[src/rtl/riscv_hazard_pkg.sv]
// riscv_hazard_pkg: shared types and constants for the hazard/forwarding unit
package riscv_hazard_pkg;
  typedef enum logic [1:0] {FWD_NONE = 2'b00, FWD_WB = 2'b01, FWD_MEM = 2'b10} fwd_sel_t;
  typedef enum logic [1:0] {RUN = 2'b00, LOAD_STALL = 2'b01, FLUSH = 2'b10, FREEZE = 2'b11} haz_state_t;
  localparam logic [4:0] REG_ZERO = 5'd0;
endpackage

[src/rtl/fwd_compare.sv]
// fwd_compare: selects the youngest in-flight producer of one EX source register
module fwd_compare
  import riscv_hazard_pkg::*;
(
  input  logic [4:0] rs,
  input  logic [4:0] memRd,
  input  logic       memWe,
  input  logic [4:0] wbRd,
  input  logic       wbWe,
  output fwd_sel_t   sel
);
  always_comb
    sel = (memWe && memRd != REG_ZERO && memRd == rs) ? FWD_MEM :
          (wbWe && wbRd != REG_ZERO && wbRd == rs) ? FWD_WB : FWD_NONE;
endmodule

[src/rtl/hazard_forward_unit.sv]
// hazard_forward_unit: stall/flush/freeze control and EX forwarding; HAZARD_PERF_CNT_EN adds cycle counters
module hazard_forward_unit
  import riscv_hazard_pkg::*;
(
  input  logic       clk,
  input  logic       rst,
  input  logic [4:0] rs1_ID,
  input  logic [4:0] rs2_ID,
  input  logic       usesRs1_ID,
  input  logic       usesRs2_ID,
  input  logic [4:0] rd_IDOut,
  input  logic [4:0] rs1_IDOut,
  input  logic [4:0] rs2_IDOut,
  input  logic       regWrite_IDOut,
  input  logic       memRead_IDOut,
  input  logic       branchTaken_EX,
  input  logic       memBusy_MEM,
  output logic       stallPC,
  output logic       stallIFID,
  output logic       bubbleIDEX,
  output logic       flushIFID,
  output logic       freeze,
  output logic [1:0] forwardA,
  output logic [1:0] forwardB,
  output logic [1:0] hazState
`ifdef HAZARD_PERF_CNT_EN
  ,
  output logic [31:0] stallCount,
  output logic [31:0] flushCount,
  output logic [31:0] freezeCount
`endif
);
  logic [4:0] mem_rd, wb_rd;
  logic       mem_we, wb_we, load_use;
  haz_state_t act, haz_q;
  fwd_sel_t   fwd_a, fwd_b;
  fwd_compare u_fwd_a (.rs(rs1_IDOut), .memRd(mem_rd), .memWe(mem_we), .wbRd(wb_rd), .wbWe(wb_we), .sel(fwd_a));
  fwd_compare u_fwd_b (.rs(rs2_IDOut), .memRd(mem_rd), .memWe(mem_we), .wbRd(wb_rd), .wbWe(wb_we), .sel(fwd_b));
  always_comb begin
    load_use = memRead_IDOut && rd_IDOut != REG_ZERO &&
               ((usesRs1_ID && rs1_ID == rd_IDOut) || (usesRs2_ID && rs2_ID == rd_IDOut));
    act = memBusy_MEM ? FREEZE : branchTaken_EX ? FLUSH : load_use ? LOAD_STALL : RUN;
  end
  assign freeze     = act == FREEZE;
  assign flushIFID  = act == FLUSH;
  assign stallPC    = act == FREEZE || act == LOAD_STALL;
  assign stallIFID  = stallPC;
  assign bubbleIDEX = act == FLUSH || act == LOAD_STALL;
  assign forwardA   = fwd_a;
  assign forwardB   = fwd_b;
  assign hazState   = haz_q;
  always_ff @(posedge clk)
    if (rst) begin
      mem_rd <= REG_ZERO;
      mem_we <= 1'b0;
      wb_rd  <= REG_ZERO;
      wb_we  <= 1'b0;
      haz_q  <= RUN;
    end else begin
      haz_q <= act;
      if (!freeze) begin
        mem_rd <= rd_IDOut;
        mem_we <= regWrite_IDOut;
        wb_rd  <= mem_rd;
        wb_we  <= mem_we;
      end
    end
`ifdef HAZARD_PERF_CNT_EN
  always_ff @(posedge clk)
    if (rst) begin
      stallCount  <= '0;
      flushCount  <= '0;
      freezeCount <= '0;
    end else begin
      if (act == LOAD_STALL) stallCount <= stallCount + 32'd1;
      if (act == FLUSH) flushCount <= flushCount + 32'd1;
      if (act == FREEZE) freezeCount <= freezeCount + 32'd1;
    end
`endif
endmodule

[config.mk]
export PLATFORM = ihp-sg13g2
export DESIGN_NAME = hazard_forward_unit
export DESIGN_NICKNAME = d
export VERILOG_FILES = /design/src/rtl/riscv_hazard_pkg.sv /design/src/rtl/fwd_compare.sv /design/src/rtl/hazard_forward_unit.sv
export SDC_FILE = /design/constraint.sdc
export NUM_CORES = 1
export LEC_CHECK = 0
export ABC_AREA = 0
export CAP_MARGIN = 20
export CORE_AREA = 22 22 85 88
export CTS_BUF_LIST = sg13g2_buf_4 sg13g2_buf_8
export CTS_CLUSTER_DIAMETER = 40
export DETAILED_ROUTE_END_ITERATION = 10
export DIE_AREA = 0 0 107 110
export DONT_BUFFER_PORTS = 1
export SYNTH_ARGS = -nofsm -noshare
export SYNTH_HDL_FRONTEND = slang
export SYNTH_SLANG_ARGS = --single-unit
[constraint.sdc]
create_clock -name clk -period 1.1 [get_ports clk]
set_input_delay 0.275 -clock clk [delete_from_list [all_inputs] [get_ports clk]]
set_output_delay 0.275 -clock clk [all_outputs]
set_load 0.03 [all_outputs]
==> run metrics, run 1 <==
distinct cell type count after synthesis 16; Clock transition at path regs 0.04 ns; Die Ht 110 um; Worst-Skew Late Latency between 0.15 and 0.2 ns; vias in the first global route 929; gr ovfl total 0; cells traversed along the worst timing path or4_1, o21ai_1, buf_2, nor4_2, nor4_2, buf_8; tap cells 0; crit-path max FO 3; switching power 181 uW; Yosys reg bits 14; first-pass GRT wire length 6060 um; setup violators final 7; fin crit share 1.25; critical path endpoint category primary output; DRT Pass-1 Iters 4; Least-Margin Pin Slew 0.156 ns; Top Ports between 40 and 50; fin crit period 1.37 ns; core area 4040 um2; # rows 17; Avg Vias per Cell approximately 5.5; initial antenna violation count 0; hold_sp rst; antenna cells 0; Mean Syn Cell Area 15.0 um2; Die ar. approximately 12000 um2; cts hold-fix bufs 0; Seq pwr share 0.679; status finished with violations; sw frac 0.169; HP Class in2reg; RSZ-0062 raised after global routing yes; Tot Pwr 1070 uW; Total GRT Usage 0.0486; start of the worst register-to-register path mem_rd[1]; Hold Vio Cnt, Final 0; area grow syn2layout 27.5%; Comb pwr share 0.138; Top cell by count, worst path nor4_2; global placement routability congestion 0.605; pre-CTS WS -0.160 ns; Hold Path Sink wb_rd[4]; Register-to-Register Path Depth 3; post-DR wirelength/cell 25.4 um; Vias roughly 850; Routed WL ~3900 um; Max-Cap Viols 0; Fmax 0.729 GHz; CTS HTree Levels 1; Iteration-0 DRC Markers 36; largest net degree at the start of global routing 16; Worst Hold Depth 1; Clock Sinks 14; Leak 0.123 uW; Pint 890 uW; final worst slack -0.271 ns; DRC violations left 0; skew final 0.000400 ns; Max VDD drop 3.32 mV; Root Driver buf_4; Clk network pwr share 0.182; mapped cell area roughly 1800 um2; worst path arrival time 1.10 ns; Max clock buf depth 2; FF-to-FF setup slack 0.51 ns; synth warn 1; layout cell share with drive strength beyond 1 0.181; reg-to-reg critical path endpoint wb_rd[1]; Crit Path Class reg2out; pins over their fanout limit 0; critical path startpoint category register; Final ANT Viol Nets 0; CP required 0.82 ns; Syn Inst Count 117; Slew Limit Headroom 0.938; DP Wirelength 3340 um; CTS buffer count 3; Buffers on Ports 0; CP max-delay cell or4_1; Critical Path Max Stage Delay ~0.21 ns; Starting Density 0.436; failing checks setup timing; layout net count 190; Slew Limit Fails 0; PD cells 477 nW/um2; sequential fraction of the synthesis area 0.390; CTS tree built; die width 107 um
## power by group through the flow
| stage | sequential, uW | combinational, uW | clock, uW |
|---|---|---|---|
| final | 727 | 148 | 195 |
| after CTS | 726 | 146 | 205 |
| after floorplan | 736 | 103 | 0 |
| after global placement | 732 | 130 | 0 |
| after global routing | 728 | 164 | 225 |
| after detailed placement | 733 | 134 | 0 |
## cell type report
class                           instances  area [um2]
Multi-Input combinational cell         94        1080
Fill cell                             234        1800
Inverter                                3        16.3
Clock buffer                            3        43.5
Tie cell                               14         102
Sequential cell                        14         693
Timing Repair Buffer                   27         310
## repair_timing
action,4_1_cts,5_1_grt
gates resized for setup,13,2
endpoints found under the setup margin,7,7
pin swaps,12,6
setup buffers,1,2
## per-stage QoR
stage	hold WS [ns]	TNS (ns)	cell area [um2]	util	std cells
after floorplan	0.280	-0.836	1900	-	130
after global placement	0.287	-0.663	2100	0.519	149
after detailed placement	0.290	-0.920	2100	0.519	149
after CTS	0.147	-1.35	2230	0.551	153
after global routing	0.140	-1.76	2240	0.555	155
final	0.149	-1.32	2240	0.555	155
## Yosys cell counts
cell type   n  area share
or4_1       5       0.041
and2_1      2       0.010
a21oi_1    13       0.067
tiehi       1      0.0041
nor4_1      6       0.037
inv_1       3      0.0093
or3_1       1      0.0072
nand2b_1    3       0.015
xor2_1     22        0.18
dfrbpq_1   14        0.39
nand3_1     2       0.010
xnor2_1     8       0.066
buf_1       5       0.021
nand2_1    25        0.10
a22oi_1     1      0.0062
o21ai_1     6       0.031
## per-layer routing
layer	GRT usage	share of wire	vias to the layer above	routed length [um]
Metal5	0	0	-	0
Metal4	0.00163	0.022	0	85
Metal3	0.0736	0.45	13	1760
Metal2	0.125	0.53	374	2090
Metal1	-	-	467	-
## worst max path at each step
stage           startpoint          end  slack (ns)  cells past startpoint
2_1_floorplan  rd_IDOut[0]      stallPC       -0.33                      5
3_3_place_gp     mem_rd[3]  forwardB[0]       -0.12                      5
3_5_place_dp     mem_rd[2]  forwardB[0]       -0.16                      5
4_1_cts          mem_rd[0]  forwardA[0]       -0.27                      6
5_1_grt          mem_rd[0]  forwardA[0]       -0.34                      6
6_report         mem_rd[0]  forwardA[0]       -0.27                      6
## state kept, by name, summed over array words and instances, names as in the netlist
name      count
mem_rd        5
wb_we         1
mem_we        1
hazState      2
wb_rd         5
## logic make-up (layout without fill, tap and decap cells)
| family | Yosys count | in the layout | share of synthesized area |
|---|---|---|---|
| xor gates and xnor gates | 30 | 30 | 0.247 |
| other | 1 | 14 | 0.00412 |
| DFF | 14 | 14 | 0.390 |
| and+or+nand+nor | 44 | 44 | 0.225 |
| buffers and inverters | 8 | 33 | 0.0299 |
| AOI/OAI and AO/OA | 20 | 20 | 0.104 |
## placed cells by master (no fill, tap or decap), drive strengths merged
master  count
a21oi      13
a22oi       1
and2        2
buf        30
dfrbpq     14
inv         3
nand2      25
nand2b      3
nand3       2
nor4        6
o21ai       6
or3         1
or4         5
tiehi      14
xnor2       8
xor2       22
## worst max-delay path, delay by kind of cell, from the launching register on
family | cells | cell delay, ns
flip-flops | 1 | 0.20
AND/OR/NAND/NOR | 3 | 0.39
buffers and inverters | 2 | 0.23
AO/OA/AOI/OAI | 1 | 0.10
No activity file was read; power rests on OpenSTA's default activity.
==> run 2: changes to the inputs <==
--- a/config.mk
+++ b/config.mk
@@ -7,12 +7,13 @@
 export LEC_CHECK = 0
 export ABC_AREA = 0
 export CAP_MARGIN = 20
-export CORE_AREA = 22 22 85 88
+export CORE_MARGIN = 22
+export CORE_UTILIZATION = 25
 export CTS_BUF_LIST = sg13g2_buf_4 sg13g2_buf_8
 export CTS_CLUSTER_DIAMETER = 40
 export DETAILED_ROUTE_END_ITERATION = 10
-export DIE_AREA = 0 0 107 110
 export DONT_BUFFER_PORTS = 1
+export RECOVER_POWER = 100
 export SYNTH_ARGS = -nofsm -noshare
 export SYNTH_HDL_FRONTEND = slang
 export SYNTH_SLANG_ARGS = --single-unit
==> constraint.sdc (replaced) <==
create_clock -name clk -period 1.1 [get_ports clk]
set_input_delay 0.11 -clock clk [delete_from_list [all_inputs] [get_ports clk]]
set_output_delay 0.11 -clock clk [all_outputs]
set_load 0.03 [all_outputs]
==> run 2 against run 1 <==
  * The run still ends with setup timing unresolved
  * Sequential power about the same
  * Critical path depth unchanged
  * Clock-buffer cell count unchanged
  * First-iteration DRC count down 5.6%
  * Combinational power down 9%
  * Via count down 2.5%
  * Non-clock buffer count down 4
  * Critical path type unchanged
  * Largest cell class unchanged
  * Largest power group unchanged
  * Highest routed layer unchanged
==> run metrics, run 2 (synthesized netlist as in run 1, its figures left out) <==
status finished with violations; failing checks setup timing; commonest non-fill, non-tap cell in the layout nand2_1; DRC violations left 0 (unchanged); Metal3 Wirelength 2050 um (+16%); final worst slack -0.0786 ns (+0.192 ns); PD cells 500 nW/um2 (+4.8%); first-pass GRT wire length 6080 um (+0.35%); Tot Pwr 1070 uW (about the same); setup TNS -0.257 ns (+1.07 ns); layout cell share with drive strength beyond 1 0.132 (-0.0482); Die ar. 16400 um2 (+39%); area grow syn2layout 21.5%; Routed WL 4150 um (+5.4%); CP required 0.99 ns (+0.17 ns); Max VDD drop 3.93 mV (+18%); Hold Vio Cnt, Final 0 (unchanged); Clock transition at path regs 0.05 ns (about the same); critical path startpoint category register; Buffers on Ports 0 (unchanged); Register-to-Register Path Depth 3 (unchanged); critical path endpoint category primary output; tap cells 0 (unchanged); CTS tree built; Starting Density 0.253 (-0.182); Max-Cap Viols 0 (unchanged); pre-CTS WS 0.0130 ns (+0.173 ns); DRT Pass-1 Iters 4 (unchanged); Iteration-0 DRC Markers 34 (-5.6%); Crit Path Class reg2out; Slew Limit Headroom 0.931 (-0.00629); layout net count 186 (-2.1%); core area 6950 um2 (+72%); Top Ports 44 (unchanged); RSZ-0062 raised after global routing yes; reg-to-reg critical path endpoint wb_rd[0]; Vias 833 (-2.5%); vias in the first global route 898 (-3.3%); Max clock buf depth 2 (unchanged); Metal4 WL 10 um (-88%); global placement routability congestion 0.576 (-4.7%); Leak 0.305 uW (+150%); CTS HTree Levels 1 (unchanged); fin crit share 1.07 (-0.175); Clock Sinks 14 (unchanged); start of the worst register-to-register path mem_rd[0]; skew final 0.00217 ns (+0.00177 ns); Worst-Skew Late Latency 0.18 ns (about the same); post-DR wirelength/cell 27.5 um (+8.2%); setup violators final 4 (-3); crit path to forwardA[0]; Final ANT Viol Nets 0 (unchanged); initial antenna violation count 0 (unchanged); Die Ht 128 um (+16%); HP Class in2reg; Slew Limit Fails 0 (unchanged); FF-to-FF setup slack 0.53 ns (+0.02 ns); Fmax 0.848 GHz (+16%); largest net degree at the start of global routing 16 (unchanged); crit-path max FO 2 (-1); placed cell count 139 (-6.7%); worst path arrival time 1.07 ns (-0.03 ns); Root Driver buf_4; Setup crit start mem_rd[4]; DP Wirelength 3370 um (+0.72%); Least-Margin Pin Slew 0.172 ns (+0.0158 ns); WL Metal2 2100 um (+0.29%); fin crit period 1.18 ns (-0.192 ns); # rows 22 (+5); gr ovfl total 0 (unchanged); hold_sp memBusy_MEM; Finished Layout Cells 151 (-2.6%); die width 128 um (+20%); antenna cells 0 (unchanged); Total GRT Usage 0.0350 (-0.0136); commonest cells after routing, fill and taps aside 25 x nand2_1, 22 x xor2_1, 14 x buf_1, 14 x tiehi, 13 x a21oi_1; Avg Vias per Cell 5.52 (+0.12%); pins over their fanout limit 0 (unchanged); CTS buffer count 3 (unchanged)
run 2: changes by cell type in the layout (fill, tap and decap cells not counted), sizes merged:
cell / previous run / this run
buf: 30 / 25
dlygate4sd3: 0 / 1
run 2: per-layer routing:
| metal | up-vias | share of wire | GRT usage |
|---|---|---|---|
| Metal1 | 457 | - | - |
| Metal2 | 372 | 0.51 | 0.0881 |
| Metal3 | 4 | 0.49 | 0.0558 |
| Metal4 | 0 | 0.0024 | 0 |
| Metal5 | - | 0 | 0 |
run 2: area by class of cell:
cell class / count / area, um2
sequential: 14 / 695
clock buffer: 3 / 43.5
timing repair buffer: 23 / 225
tie: 14 / 102
fill: 481 / 4810
inverter: 3 / 16.3
multi-input combinational: 94 / 1060
run 2: metrics by stage:
step                area, um2  utilization  hold slack [ns]
CTS                      2120        0.306           0.0349
global route             2140        0.308           0.0366
floorplan                1900            -            0.163
global placement         2000        0.288            0.172
detailed placement       2000        0.288            0.173
finish                   2140        0.308           0.0289
run 2: critical path, stage by stage, from the launching register on:
cell and delay, ns:
dfrbpq_1 0.19, or4_1 0.20, o21ai_1 0.10, buf_2 0.11
nor4_2 0.05, nor4_2 0.12, buf_8 0.12
run 2: report_power, final:
group | total [uW] | switching (uW) | internal [uW]
Combinational | 134 | 68.1 | 65.6
Clock | 207 | 106 | 101
Sequential | 729 | 15.6 | 713
Total | 1070 | 190 | 879
run 2: how the worst min path moves through the flow:
stage               depth (start not counted)  slack [ns]          end
global route                                2        0.04    mem_rd[1]
finish                                      2        0.03  hazState[0]
CTS                                         2        0.03  hazState[0]
detailed placement                          1        0.17     wb_rd[2]
floorplan                                   1        0.16  hazState[1]
global placement                            1        0.17     wb_rd[3]
run 2: repair_timing:
action	in CTS	in global routing
pin swaps	8	0
setup buffers	6	0
endpoints found under the setup margin	4	4
resized for setup	9	0
hold buffers	1	0
hold endpoints to repair	13	0
